## src/rtl/mips_mem_access_pkg.sv

```systemverilog
// Shared types and helpers for the load/store bus unit.
// Holds the access-size and FSM-state codes and the byte-order swap.
package mips_mem_access_pkg;

    typedef enum logic [1:0] {
        MEM_BYTE = 2'b00,
        MEM_HALF = 2'b01,
        MEM_WORD = 2'b10
    } mem_size_t;

    typedef enum logic [1:0] {
        MEM_IDLE,
        MEM_BUS,
        MEM_RESP
    } mem_state_t;

    // Core words are big-endian; the Avalon bus is little-endian by lane.
    function automatic logic [31:0] swap_endian(input logic [31:0] w);
        return {w[7:0], w[15:8], w[23:16], w[31:24]};
    endfunction

endpackage

```

## src/rtl/mem_lane_align.sv

```systemverilog
// Byte-lane steering between the big-endian core and the little-endian Avalon lanes.
// Purely combinational: store enables/data, misalign detect, load extract and extend.
module mem_lane_align
    import mips_mem_access_pkg::*;
(
    input  logic [1:0]  i_st_size,
    input  logic [1:0]  i_st_addr,
    input  logic [31:0] i_st_wdata,
    output logic [3:0]  o_st_be,
    output logic [31:0] o_st_wdata,
    output logic        o_misaligned,
    input  logic [1:0]  i_ld_size,
    input  logic [1:0]  i_ld_addr,
    input  logic        i_ld_unsigned,
    input  logic [31:0] i_ld_rdata,
    output logic [31:0] o_ld_data
);

    logic [15:0] w_st_half;
    logic [31:0] w_ld_lane;
    logic [15:0] w_ld_half;

    // Halfword store: lower lane takes the most significant byte.
    assign w_st_half = {i_st_wdata[7:0], i_st_wdata[15:8]};

    always_comb begin
        o_st_be      = 4'b0000;
        o_st_wdata   = 32'h0;
        o_misaligned = 1'b0;
        case (i_st_size)
            MEM_BYTE: begin
                o_st_be    = 4'b0001 << i_st_addr;
                o_st_wdata = {24'h0, i_st_wdata[7:0]} << {i_st_addr, 3'b000};
            end
            MEM_HALF: begin
                if (i_st_addr[0]) begin
                    o_misaligned = 1'b1;
                end else if (i_st_addr[1]) begin
                    o_st_be    = 4'b1100;
                    o_st_wdata = {w_st_half, 16'h0};
                end else begin
                    o_st_be    = 4'b0011;
                    o_st_wdata = {16'h0, w_st_half};
                end
            end
            MEM_WORD: begin
                if (i_st_addr != 2'b00) begin
                    o_misaligned = 1'b1;
                end else begin
                    o_st_be    = 4'b1111;
                    o_st_wdata = swap_endian(i_st_wdata);
                end
            end
            default: o_misaligned = 1'b1;
        endcase
    end

    // Shift the addressed lane down to bit 0 before extracting.
    assign w_ld_lane = i_ld_rdata >> {i_ld_addr, 3'b000};
    assign w_ld_half = {w_ld_lane[7:0], w_ld_lane[15:8]};

    always_comb begin
        o_ld_data = 32'h0;
        case (i_ld_size)
            MEM_BYTE: begin
                o_ld_data = {{24{w_ld_lane[7] & ~i_ld_unsigned}}, w_ld_lane[7:0]};
            end
            MEM_HALF: begin
                o_ld_data = {{16{w_ld_half[15] & ~i_ld_unsigned}}, w_ld_half};
            end
            MEM_WORD: o_ld_data = swap_endian(i_ld_rdata);
            default:  o_ld_data = 32'h0;
        endcase
    end

endmodule

```

## src/rtl/mips_mem_access.sv

```systemverilog
// Load/store bus unit: one core memory request at a time onto an Avalon-MM master,
// holding through waitrequest stalls and returning extended load data.
module mips_mem_access
    import mips_mem_access_pkg::*;
#(
    parameter int unsigned WAIT_CNT_W = 16
) (
    input  logic                  clk,
    input  logic                  reset_i,
    input  logic                  req_i,
    input  logic                  req_we_i,
    input  logic [1:0]            req_size_i,
    input  logic                  req_unsigned_i,
    input  logic [31:0]           req_addr_i,
    input  logic [31:0]           req_wdata_i,
    output logic                  busy_o,
    output logic                  done_o,
    output logic                  err_o,
    output logic [31:0]           rdata_o,
    output logic [WAIT_CNT_W-1:0] wait_cycles_o,
    output logic [31:0]           address_o,
    output logic                  read_o,
    output logic                  write_o,
    input  logic                  waitrequest_i,
    output logic [31:0]           writedata_o,
    output logic [3:0]            byteenable_o,
    input  logic [31:0]           readdata_i
);

    mem_state_t            r_state;
    mem_state_t            w_state_next;
    logic                  w_accept;
    logic                  w_bus_done;

    logic                  r_we;
    logic [1:0]            r_size;
    logic [1:0]            r_addr_lo;
    logic                  r_unsigned;
    logic                  r_err;
    logic [31:0]           r_address;
    logic [3:0]            r_be;
    logic [31:0]           r_wdata;
    logic                  r_read;
    logic                  r_write;
    logic [31:0]           r_rdata;
    logic [WAIT_CNT_W-1:0] r_wait;

    logic [3:0]            w_st_be;
    logic [31:0]           w_st_wdata;
    logic                  w_misaligned;
    logic [31:0]           w_ld_data;

    mem_lane_align u_lane_align (
        .i_st_size     (req_size_i),
        .i_st_addr     (req_addr_i[1:0]),
        .i_st_wdata    (req_wdata_i),
        .o_st_be       (w_st_be),
        .o_st_wdata    (w_st_wdata),
        .o_misaligned  (w_misaligned),
        .i_ld_size     (r_size),
        .i_ld_addr     (r_addr_lo),
        .i_ld_unsigned (r_unsigned),
        .i_ld_rdata    (readdata_i),
        .o_ld_data     (w_ld_data)
    );

    always_ff @(posedge clk) begin
        if (!reset_i) begin
            r_state <= MEM_IDLE;
        end else begin
            r_state <= w_state_next;
        end
    end

    always_comb begin
        w_state_next = r_state;
        w_accept     = 1'b0;
        w_bus_done   = 1'b0;
        case (r_state)
            MEM_IDLE: begin
                if (req_i) begin
                    w_accept     = 1'b1;
                    w_state_next = w_misaligned ? MEM_RESP : MEM_BUS;
                end
            end
            MEM_BUS: begin
                if (!waitrequest_i) begin
                    w_bus_done   = 1'b1;
                    w_state_next = MEM_RESP;
                end
            end
            MEM_RESP: w_state_next = MEM_IDLE;
            default:  w_state_next = MEM_IDLE;
        endcase
    end

    always_ff @(posedge clk) begin
        if (!reset_i) begin
            r_we       <= 1'b0;
            r_size     <= 2'b00;
            r_addr_lo  <= 2'b00;
            r_unsigned <= 1'b0;
            r_err      <= 1'b0;
            r_address  <= 32'h0;
            r_be       <= 4'b0000;
            r_wdata    <= 32'h0;
            r_read     <= 1'b0;
            r_write    <= 1'b0;
            r_rdata    <= 32'h0;
            r_wait     <= '0;
        end else begin
            if (w_accept) begin
                r_we       <= req_we_i;
                r_size     <= req_size_i;
                r_addr_lo  <= req_addr_i[1:0];
                r_unsigned <= req_unsigned_i;
                r_err      <= w_misaligned;
                r_wait     <= '0;
                // A misaligned request never touches the bus.
                if (!w_misaligned) begin
                    r_address <= {req_addr_i[31:2], 2'b00};
                    r_be      <= w_st_be;
                    r_wdata   <= w_st_wdata;
                    r_read    <= ~req_we_i;
                    r_write   <= req_we_i;
                end
            end
            if (r_state == MEM_BUS) begin
                if (waitrequest_i) begin
                    if (r_wait != '1) begin
                        r_wait <= r_wait + WAIT_CNT_W'(1);
                    end
                end
            end
            if (w_bus_done) begin
                r_read  <= 1'b0;
                r_write <= 1'b0;
                if (!r_we) begin
                    r_rdata <= w_ld_data;
                end
            end
        end
    end

    assign busy_o        = (r_state != MEM_IDLE);
    assign done_o        = (r_state == MEM_RESP);
    assign err_o         = done_o & r_err;
    assign rdata_o       = r_rdata;
    assign wait_cycles_o = r_wait;
    assign address_o     = r_address;
    assign read_o        = r_read;
    assign write_o       = r_write;
    assign writedata_o   = r_wdata;
    assign byteenable_o  = r_be;

endmodule
```

## config.mk

```make
export PLATFORM = asap7
export DESIGN_NAME = mips_mem_access
export DESIGN_NICKNAME = d
export VERILOG_FILES = /design/src/rtl/mips_mem_access_pkg.sv /design/src/rtl/mem_lane_align.sv /design/src/rtl/mips_mem_access.sv
export SDC_FILE = /design/constraint.sdc
export NUM_CORES = 1
export LEC_CHECK = 0
export BUFFER_PORTS_ARGS = -buffer_cell BUFx4_ASAP7_75t_R
export CAP_MARGIN = 20
export CORE_MARGIN = 1
export CORE_UTILIZATION = 54
export CORNER = WC
export DETAILED_ROUTE_END_ITERATION = 10
export HOLD_SLACK_MARGIN = 5.0
export MAX_ROUTING_LAYER = M5
export PLACE_DENSITY_LB_ADDON = 0.15
export SYNTH_ARGS = -nofsm -noshare
export SYNTH_HDL_FRONTEND = slang
export SYNTH_SLANG_ARGS = --single-unit
export TNS_END_PERCENT = 30
```

## constraint.sdc

```tcl
# times in ps, capacitances in fF
create_clock -name clk -period 650 [get_ports clk]
set_input_delay 32.5 -clock clk [delete_from_list [all_inputs] [get_ports clk]]
set_output_delay 32.5 -clock clk [all_outputs]
set_load 5 [all_outputs]
```

After elaboration in Yosys (flattened, before gate mapping)
Index checks and enable logic that the tools add are counted.
{"block": "word_totals", "reg_bits": 125, "inputBits": 104, "output_inout_bits": 121, "elab_cells": 66}
{"block": "classes", "n_addsub": 1, "eq_ne": 9, "shift": 3, "mux": 24, "bitwise": 7, "reduce_logical": 9}
{"operator": "$pmux W32 S3", "n": 2}
{"operator": "$mux W32", "n": 3}
{"operator": "$mux W16", "n": 4}
{"operator": "$shl A8 B5 Y32", "n": 1}
{"operator": "$shr A32 B5 Y16", "n": 1}
{"operator": "$add A16 B1 Y16 const B", "n": 1}
{"operator": "$ne A16 B16 Y1 const B", "n": 1}
{"operator": "$mux W4", "n": 3}
{"operator": "$pmux W4 S3", "n": 1}
{"operator": "$eq A2 B1 Y1 const B", "n": 3}
{"operator": "$eq A2 B2 Y1 const B", "n": 3}
{"operator": "$logic_not A2 Y1", "n": 3}
{"operator": "$mux W1", "n": 6}
{"operator": "$mux W2", "n": 3}
{"operator": "$reduce_and A2 Y1", "n": 3}
{"operator": "$not A1 Y1", "n": 5}
{"operator": "$ne A2 B2 Y1 const B", "n": 2}
{"operator": "$pmux W2 S2", "n": 1}
{"operator": "$reduce_bool A2 Y1", "n": 2}
{"operator": "$shl A1 B2 Y4 const A", "n": 1}
{"operator": "$pmux W1 S3", "n": 1}
{"operator": "$and A1 B1 Y1", "n": 2}
{"operator": "$reduce_or A2 Y1", "n": 1}

Longest topological paths before layout
Gate-level depths: netlist of the first run.
{"block": "logic_depth", "depth_word": 6, "mapped_depth": 8, "ltp_nobuf": 5}

Modules after synthesis
Synthesis of the first run repeated with hierarchy kept, for this count alone.
{"block": "hier_totals", "hier_cells": 914, "hier_area_um2": 104.991}
{"module": "mips_mem_access", "n_inst": 1, "cells_each": 722, "area_each_um2": 85.497, "seq_area_each_um2": 36.450}
{"module": "mem_lane_align", "n_inst": 1, "cells_each": 192, "area_each_um2": 19.493, "seq_area_each_um2": 0.000}

Worst setup path after synthesis of the first run
OpenSTA, ideal clock, no wires.
{"block": "synth_timing", "kind": "register to register", "start": "register r_wait[0] (netlist: wait_cycles_o[0])", "end": "register r_wait[1] (netlist: wait_cycles_o[1])", "setup_time_ps": 30.0, "t_arrival_ps": 443.1, "t_required_ps": 620.0, "setup_slack_ps": 176.9, "stages_incl_launch_ff": 8, "path_buffers": 2, "period_less_slack_ps": 473.1, "cell_sequence": "DFFHQNx1 > OR5x1 > BUFx6f > OR4x1 > BUFx6f > OAI21x1 > OR3x1 > AND4x2"}
{"block": "synth_via", "elab_chain_len": 4, "word_cells_on_any_way": 5, "classes_between": "add/sub (1); eq/ne (1); mux (3)"}
{"element": "start, declared", "line_no": "mips_mem_access.sv:46", "text": "logic [WAIT_CNT_W-1:0] r_wait;"}
{"element": "start signal, assigned", "line_no": "mips_mem_access.sv:131", "text": "r_wait <= r_wait + WAIT_CNT_W'(1);"}
{"element": "$add A16 B1 Y16 or $ne A16 B16 Y1 (tied branches)", "line_no": "mips_mem_access.sv:131, mips_mem_access.sv:130"}
{"element": "$mux W16 (*)", "line_no": "mips_mem_access.sv:130", "text": "if (r_wait != '1) begin"}
{"element": "$mux W16 (*)", "line_no": "mips_mem_access.sv:129", "text": "if (waitrequest_i) begin"}
{"element": "$mux W16 (*)", "line_no": "mips_mem_access.sv:128", "text": "if (r_state == MEM_BUS) begin"}
Mark *: on every way between the ends. The rest lies on a longest branch, timed or not.
A chain may end at the register's enable or synchronous reset.

Worst setup path after layout of the first run
{"block": "layout_timing", "start": "register r_wait[0] (netlist: wait_cycles_o[0])", "end": "register r_wait[5] (netlist: wait_cycles_o[5])"}
The elaborated chain is that of the path after synthesis.

==> impl_results.md, run 1 <==
* # rows at 49
* CTS H-Tree Depth at 4
* DRT antenna net count at 0
* Post-layout min period at slightly above 500 ps
* DIE WIDTH at approximately 16 um
* CTS Sinks at between 100 and 150
* Comb pwr share at 0.226
* Static leakage power at between 1500 and 2000 nW
* Switching power total at about 0.14 mW
* IO Pins at between 200 and 250
* Fin. Hold Viols at 0
* Final period utilization at 0.782
* First-pass GRT wire length at 3720 um
* Fmax at a little under 2 GHz
* Mean Syn Cell Area at 0.116 um^2
* Slew headroom at 0.177
* R2r setup slk at ~140 ps
* Post-DP HPWL at around 1700 um
* Distinct cells, synth at 36
* Vias at ~8200
* Hold Path Origin: req_wdata_i[23]
* Switching share of power at 0.268
* Die Area at approximately 240 um^2
* Critical path class: reg2reg
* Die H at 15.6 um
* Sequential area share after synthesis at 0.367
* Final-report max-slew violation count at 0
* Final GP Congestion at just under 0.6
* CTS tree: done
* DR DRC count at 0
* Core area at 179 um^2
* Seq pwr share at 0.378
* Clock Power Share at 0.396
* Worst-path fanout max at 8
* Synth top area share at 0.367
* Status: completed
* Internal power at approximately 0.38 mW
* Worst Setup SP: wait_cycles_o[0]
* DP Cell Count at about 1100
* VDD IR max at ~1800 uV
* Clk root buf: BUFx4
* Iter 0 DRT Violations at roughly 180
* Synth warn at 1
* Clock Tree Buf Depth at 2
* Mapped Area at slightly below 100 um^2
* Maxcap violations at 0
* Via density at 6.85
* Startpoint types: flip-flop
* Mapped Cells at approximately 860
* CTS Buf Count at 17
* Power per Cell Area at approximately 4000 nW/um^2
* Post-route insts no fill at around 1200
* First-pass DRT Iterations at 4
* FF-to-FF path depth at 5
* WHS Endpoint: writedata_o[15]
* R2R Path Start: wait_cycles_o[0]
* CP Capture Type: flip-flop
* WP data required at 755 ps
* Worst hold slack at about 9.3 ps
* Final core utilization at 0.727
* Final WS setup at 142 ps
* Final wirelength at about 2400 um
* Worst slew pin tran at 263 ps
* Vias in the first global route at around 7500
* Arr. time, crit path at ~600 ps
* Post_cts resized at 0
* Top post-synthesis cells by area: DFFHQNx1 37%, BUFx2 9.2%, OA211x2 8.9%
* RSZ-0062 raised after global routing: no
* Initial Util at 0.556
* Hold Crit Class: in2reg
* Ant. Diodes at 0
* Largest net degree at the start of global routing at between 90 and 100
* Clk Latency, worst-skew pair at 123 ps
* Seq cells post-synth at between 100 and 150
* Final net count at about 1200
* Total GRT Usage at 0.154
* Share of cells above drive strength 1 at 0.552
* Synth area leader: DFFHQNx1
* Reg2reg end: wait_cycles_o[5]
* Fin Setup TNS at 0 ps
* Clock transition at the registers of the reported paths at approximately 24 ps
* IO buf count at ~220
* Routed len/inst at 2.01 um
* Grt total ovfl at 0
* Worst Clk Skew at 8.44 ps
* Pre-CTS WS at around 140 ps
* Layout area overhead at 30.8%
* Final Setup Violations at 0
* Hold depth at 5
==> metal layers <==
metal,track usage,share of wire,routed length [um],up-vias
M4,0.0457,0.11,267,139
M1,-,-,-,3272
M2,0.265,0.37,900,4256
M6,-,0,0,0
M3,0.225,0.46,1120,565
M5,0.0437,0.050,121,0
M7,-,0,0,-
==> worst max-delay path, cell delays in order, from the launching register on <==
cell      delay (ps)
DFFHQNx1         111
OR5x1            106
OR4x1            101
OAI21x1           76
OR3x1             45
AND4x2            50
==> state kept, by name, summed over array words and instances, names as in the netlist, 2 cells and up <==
register	count
rdata_o	32
writedata_o	32
address_o	30
wait_cycles_o	16
byteenable_o	4
r_addr_lo	2
r_size	2
r_state	2
==> power by group through the flow <==
stage	clock network [mW]	logic, mW	registers (mW)
2_1_floorplan	0	0.0813	0.203
3_3_place_gp	0	0.108	0.204
4_1_cts	0.209	0.116	0.198
3_5_place_dp	0	0.108	0.204
6_report	0.208	0.118	0.198
5_1_grt	0.215	0.123	0.199
==> timing repair <==
item	4_1_cts	5_1_grt
hold buffers	88	23
setup endpoints to repair	0	0
setup buffers	0	0
hold endpoints to repair	79	23
==> logic make-up after synthesis <==
group | synth area share
other | 0.000441
AO/OA/AOI/OAI | 0.287
flip-flops | 0.367
buffers and inverters | 0.162
XOR/XNOR | 0.00661
AND/OR/NAND/NOR | 0.177
==> cell usage after synthesis, drive strengths merged <==
cell / number
AO22: 16
NAND2: 30
OAI22: 7
AOI22: 6
AO32: 14
OR2: 38
INV: 151
AO221: 17
AND3: 36
BUF: 128
OR5: 2
TIELO: 1
AO21: 41
AND4: 5
AND2: 44
XOR2: 1
NAND3: 1
NOR2: 17
OR3: 13
AO33: 2
NOR3: 1
DFFHQN: 125
OA211: 76
AOI21: 3
AOI211: 1
XNOR2: 3
OAI21: 5
OA21: 64
OR4: 8
==> cell usage in the layout, fill, tap and decap left out, types with 36 or more instances in the layout <==
| master | count |
|---|---|
| DFFHQNx1 | 124 |
| OA21x2 | 64 |
| INVx1 | 151 |
| OR2x2 | 38 |
| AO21x1 | 40 |
| AND3x1 | 36 |
| BUFx4 | 223 |
| AND2x2 | 44 |
| OA211x2 | 76 |
| BUFx2 | 118 |
==> how the worst max path moves through the flow <==
stage | slack, ps | depth (start not counted) | endpoint
floorplan | 177 | 7 | wait_cycles_o[1]
global placement | 143 | 5 | wait_cycles_o[1]
detailed placement | 140 | 5 | wait_cycles_o[1]
CTS | 143 | 5 | wait_cycles_o[1]
global route | 122 | 5 | address_o[6]
finish | 142 | 5 | wait_cycles_o[5]
==> through the flow <==
| stage | instance area (um^2) | power [mW] |
|---|---|---|
| floorplan | 99.3 | 0.284 |
| global placement | 116 | 0.312 |
| detailed placement | 116 | 0.313 |
| CTS | 128 | 0.523 |
| global route | 130 | 0.537 |
| finish | 130 | 0.524 |
==> cell type report <==
cell class / count / area [um^2]
multi-input combinational: 451 / 46.7
timing repair buffer: 342 / 31.4
sequential: 125 / 36.5
tie: 2 / 0.0875
clock inverter: 9 / 0.831
tap: 98 / 2.86
inverter: 151 / 6.60
clock buffer: 23 / 4.84
fill: 911 / 48.8
No activity file was read; power rests on OpenSTA's default activity.
==> run 2, diff against run 1 <==
clock period = 524 ps   (was 650 ps; I/O delays follow)
==> run 2 against run 1 <==
Effect of this change: sequential share of layout area is 0.67 points lower; non-clock buffer count up 34; fmax grew 10%; register-to-register slack lost 78 ps; sequential power is 24% higher; first-iteration DRC count up 21%; flip-flop and latch count did not move; hold slack improved by 0.82 ps; wire length fell by 0.50%; core utilization increased by 1.8 points; critical path depth unchanged; critical path type unchanged; critical endpoint is now wait_cycles_o[1]; largest power group unchanged.
==> impl_results.md, run 2 (synthesis results as in run 1) <==
* Ant. Diodes at 0
* Startpoint types: flip-flop
* Worst slew pin tran at approximately 190 ps
* RSZ-0062 raised after global routing: no
* Final net count at approximately 1200
* WP buf/inv at 0
* Hold depth at 4
* IO Pins at around 230
* First-pass DRT Iterations at 4
* Hold buffers post-CTS at around 140
* DRT antenna net count at 0
* Core area at approximately 180 um^2
* FF-to-FF path depth at 5
* Worst hold slack at about 10 ps
* CTS Buf Count at 17
* Commonest non-fill, non-tap cells in the layout: 223 x BUFx4, 151 x INVx1, 150 x BUFx2, 124 x DFFHQNx1, 76 x OA211x2
* Layout area overhead at 34.0%
* DIE WIDTH at about 16 um
* Clock transition at the registers of the reported paths at 24 ps
* Arr. time, crit path at between 500 and 600 ps
* # rows at between 40 and 50
* CTS Sinks at 125
* Final wirelength at approximately 2400 um
* Final Setup Violations at 0
* WP data required at 628 ps
* First-pass GRT wire length at between 3000 and 4000 um
* Post_cts resized at 0
* WL M2 at 910 um
* Pre-CTS WS at between 50 and 60 ps
* Fin Setup TNS at 0 ps
* Final WS setup at between 60 and 70 ps
* Post-layout min period at 460 ps
* Power per Cell Area at roughly 5000 nW/um^2
* Vias at approximately 8400
* Cell chain of the critical path: OR5x1, OR4x1, OAI21x1, OR3x1, AND4x2
* Max incr delay on CP at 96 ps
* Critical path class: reg2reg
* Final period utilization at 0.878
* Die Area at approximately 240 um^2
* Postcts setup bufs at 0
* Via density at 6.78
* Total power at ~0.67 mW
* Routed wl M3 at 1110 um
* Reg2reg end: wait_cycles_o[1]
* Worst Clk Skew at 7.91 ps
* Share of cells above drive strength 1 at 0.566
* Area taken by multi-input logic gates at 46.7 um^2
* Most common cell after layout, fill and taps aside: BUFx4
* Number of fill cells at 907
* Worst-path fanout max at 8
* Initial Util at 0.556
* Post-DP HPWL at ~1700 um
* Hold Crit Class: in2reg
* Slew headroom at 0.405
* Final-report max-slew violation count at 0
* FF+latch area at 36.5 um^2
* Final GP Congestion at 0.606
* R2r setup slk at about 64 ps
* Iter 0 DRT Violations at 215
* Die H at about 16 um
* Clock Tree Buf Depth at 2
* Routed len/inst at just under 2 um
* WL M4 at approximately 240 um
* Clk Latency, worst-skew pair at between 100 and 150 ps
* Slowest library cell on the worst path: DFFHQNx1
* CTS tree: done
* Grt total ovfl at 0
* Fin. Hold Viols at 0
* Cell area after layout at approximately 130 um^2
* R2R Path Start: wait_cycles_o[2]
* Static leakage power at approximately 2000 nW
* Hold Path Origin: req_addr_i[1]
* Fmax at roughly 2.2 GHz
* IO buf count at about 220
* WHS Endpoint: writedata_o[15]
* CP Capture Type: flip-flop
* Largest net degree at the start of global routing at 67
* CTS H-Tree Depth at 4
* Vias in the first global route at approximately 7800
* Total GRT Usage at 0.157
* DR DRC count at 0
* Placed cell area at ~120 um^2
* Status: completed
* Clk root buf: BUFx4
* VDD IR max at around 2700 uV
* Maxcap violations at 0
* CP delay by family, top: simple AND/OR/NAND/NOR gates
[run 2: how the worst max path moves through the flow]
| stage | from | to | slack (ps) | depth (start not counted) |
|---|---|---|---|---|
| finish | wait_cycles_o[2] | wait_cycles_o[1] | 64 | 5 |
| CTS | wait_cycles_o[2] | wait_cycles_o[1] | 62 | 5 |
| detailed placement | wait_cycles_o[2] | wait_cycles_o[1] | 59 | 5 |
| global route | wait_cycles_o[2] | wait_cycles_o[5] | 47 | 5 |
| floorplan | wait_cycles_o[0] | wait_cycles_o[1] | 51 | 7 |
| global placement | wait_cycles_o[2] | wait_cycles_o[1] | 62 | 5 |
[run 2: per-stage QoR]
step                instances  utilization
global route             1235        0.745
CTS                      1232        0.743
global placement         1063        0.653
finish                   1235        0.745
floorplan                 857            -
detailed placement       1063        0.653
[run 2: layout make-up]
type	count	area share
Multi-Input combinational cell	451	0.351
Sequential cell	125	0.274
Timing Repair Buffer	376	0.256
Inverter	151	0.0497
Clock buffer	24	0.0397
Tap cell	98	0.0215
Clock inverter	8	0.00702
Tie cell	2	0.000658
[run 2: routing by layer]
metal | vias up | share of wire | track usage
M1 | 3341 | - | -
M2 | 4337 | 0.38 | 0.271
M3 | 546 | 0.46 | 0.233
M4 | 145 | 0.10 | 0.0385
M5 | 0 | 0.057 | 0.0467
M6 | 0 | 0 | -
M7 | - | 0 | -
[run 2: tightest hold or removal path, cell delays in order]
cell     delay, ps
BUFx4           33
OR2x2           47
OAI22x1         18
AND2x2          28
[run 2: power breakdown]
| part | total [mW] | leakage (nW) | switching (mW) | internal, mW |
|---|---|---|---|---|
| Sequential | 0.246 | 327 | 0.00549 | 0.240 |
| Combinational | 0.149 | 1550 | 0.0713 | 0.0760 |
| Clock | 0.272 | 122 | 0.0986 | 0.173 |
| Total | 0.667 | 2000 | 0.175 | 0.489 |
==> run 3, diff against run 2 <==
ABC_AREA = 1   (was unset)
==> run 3 against run 2 <==
Effect of this change: total power is 5.5% higher; die area grew 2.5%; critical path type unchanged; first-iteration DRC count fell by 55%; clock-buffer cell count is 1 higher; hold slack got worse by 0.73 ps; fmax down 4.3%; setup slack got worse by 21 ps; synthesized cell count unchanged; final cell count is 18% higher.
==> impl_results.md, run 3 <==
* Post-DP HPWL at approximately 1700 um
* Top post-synthesis cells by area: DFFHQNx1 36%, AOI21x1 11%, OA21x2 9.8%
* Distinct cells, synth at 32
* Hold Path Origin: readdata_i[12]
* CTS Sinks at 125
* # rows at 50
* Maxcap violations at 0
* Initial Util at 0.551
* RSZ-0062 raised after global routing: no
* Post-synth ARST share at 0
* VDD IR max at 2530 uV
* Ant. Diodes at 0
* Count leader, synth: INVx1
* Clock transition at the registers of the reported paths at approximately 23 ps
* CTS tree: done
* Max incr delay on CP at roughly 100 ps
* Fmax at about 2.1 GHz
* Worst slew pin tran at between 200 and 250 ps
* Startpoint types: flip-flop
* Final-report max-slew violation count at 0
* Critical path class: reg2reg
* IO Pins at 225
* Mean Syn Cell Area at 0.119 um^2
* Via density at roughly 6.5
* Sequential area share after synthesis at 0.357
* Final GP Congestion at ~0.60
* Layout area overhead at 48.7%
* Final net count at 1451
* Mapped Cells at 856
* Commonest cells post-synth: 160 x INVx1, 125 x DFFHQNx1, 100 x AO21x1, 98 x AOI21x1, 98 x OA21x2
* Most common cell after layout, fill and taps aside: BUFx2
* Hold Crit Class: in2reg
* Fin Setup TNS at 0 ps
* CP Capture Type: flip-flop
* Pre-CTS WS at 75.2 ps
* Mapped Area at a little over 100 um^2
* First-pass DRT Iterations at 4
* Final core utilization at 0.820
* Core area at roughly 190 um^2
* Synth top area share at 0.357
* Clock Tree Buf Depth at 2
* Worst Clk Skew at roughly 7.5 ps
* Synth Flop Type: DFFHQNx1
* DRT antenna net count at 0
* Final WS setup at 42.9 ps
* Hold depth at 5
* Vias at ~9500
* Synth warn at 1
* Iter 0 DRT Violations at 96
* Arr. time, crit path at between 500 and 600 ps
* WP data required at 632 ps
* Reg2reg end: writedata_o[28]
* Final wirelength at approximately 2800 um
* Share of cells above drive strength 1 at 0.524
* Die Area at 248 um^2
* R2R Path Start: r_state[1]
* IO buf count at 222
* WHS Endpoint: rdata_o[20]
* First-pass GRT wire length at approximately 4300 um
* Total power at 0.704 mW
* Largest net degree at the start of global routing at 56
* DR DRC count at 0
* Slowest library cell on the worst path: DFFHQNx1
* Cell chain of the critical path: NAND2x2, NOR2x1, AND3x1, BUFx5, NOR2x2, NAND2x1, OAI21x1
* Final Setup Violations at 0
* Worst-path fanout max at between 40 and 50
* Routed len/inst at roughly 1.9 um
* FF-to-FF path depth at 7
* CTS Buf Count at 17
* CTS H-Tree Depth at 4
* Post_cts resized at 0
* Fin. Hold Viols at 0
* Clk Latency, worst-skew pair at 123 ps
* Static leakage power at between 2000 and 2500 nW
* Slew headroom at 0.319
* Power per Cell Area at between 4000 and 5000 nW/um^2
* Clk root buf: BUFx4
* Die H at 15.8 um
* Synth area leader: DFFHQNx1
* Post-layout min period at 481 ps
* Total GRT Usage at 0.173
* Commonest non-fill, non-tap cells in the layout: 299 x BUFx2, 223 x BUFx4, 158 x INVx1, 125 x DFFHQNx1, 100 x AO21x1
* R2r setup slk at between 40 and 50 ps
* Final period utilization at 0.918
* Vias in the first global route at around 8900
* Status: completed
* Seq cells post-synth at 125
* DIE WIDTH at 15.8 um
* Grt total ovfl at 0
run 3: power breakdown:
part	leakage (nW)	internal (mW)	switching (mW)
clock network	124	0.175	0.0986
logic	1840	0.0886	0.0917
registers	328	0.241	0.00644
total	2290	0.505	0.197
run 3: cell type report:
class	instances	area, um^2
tap	100	2.92
sequential	125	36.5
timing repair buffer	523	44.8
clock buffer	25	5.35
multi-input combinational	515	54.3
clock inverter	7	0.714
tie	2	0.0875
fill	792	33.3
inverter	163	7.23
run 3: critical path: cells and delay by family, from the launching register on:
kind	cells	cell delay, ps
AND/OR/NAND/NOR	5	235
buffers and inverters	1	81
flip-flops	1	104
AO/OA/AOI/OAI	1	23
run 3: timing repair:
action | in CTS | in global routing
hold buffers | 235 | 52
setup buffers | 0 | 0
hold endpoints to repair | 107 | 30
run 3: cell families (layout without fill, tap and decap cells):
group,Yosys count,after routing,synth area share
flops,125,125,0.357
buf+inv,215,718,0.111
simple gates,161,161,0.152
other cells,1,2,0.000428
compound gates,344,344,0.364
xor+xnor,10,10,0.0157
run 3: through the flow:
step                      hold slack [ps]  area (um^2)  cells
after floorplan                      36.5          102    857
after global placement               77.6          125   1141
after detailed placement             77.7          125   1141
after CTS                           -44.4          148   1408
after global routing                 4.67          152   1460
final                                9.36          152   1460
run 3: how the worst max path moves through the flow:
stage / start / cells past startpoint / slack (ps) / end
after floorplan: wait_cycles_o[0] / 7 / 110 / wait_cycles_o[7]
after global placement: r_state[1] / 7 / 85 / writedata_o[27]
after detailed placement: r_state[1] / 7 / 75 / writedata_o[28]
after CTS: r_state[1] / 7 / 63 / writedata_o[28]
after global routing: r_state[1] / 7 / 27 / writedata_o[28]
final: r_state[1] / 7 / 43 / writedata_o[28]
run 3: metal layers:
| metal | wire (um) | share of wire | up-vias | GRT usage |
|---|---|---|---|---|
| M1 | - | - | 3763 | - |
| M2 | 947 | 0.34 | 4888 | 0.279 |
| M3 | 1410 | 0.50 | 715 | 0.278 |
| M4 | 317 | 0.11 | 158 | 0.0479 |
| M5 | 133 | 0.047 | 0 | 0.0426 |
| M6 | 0 | 0 | 0 | - |
| M7 | 0 | 0 | - | - |
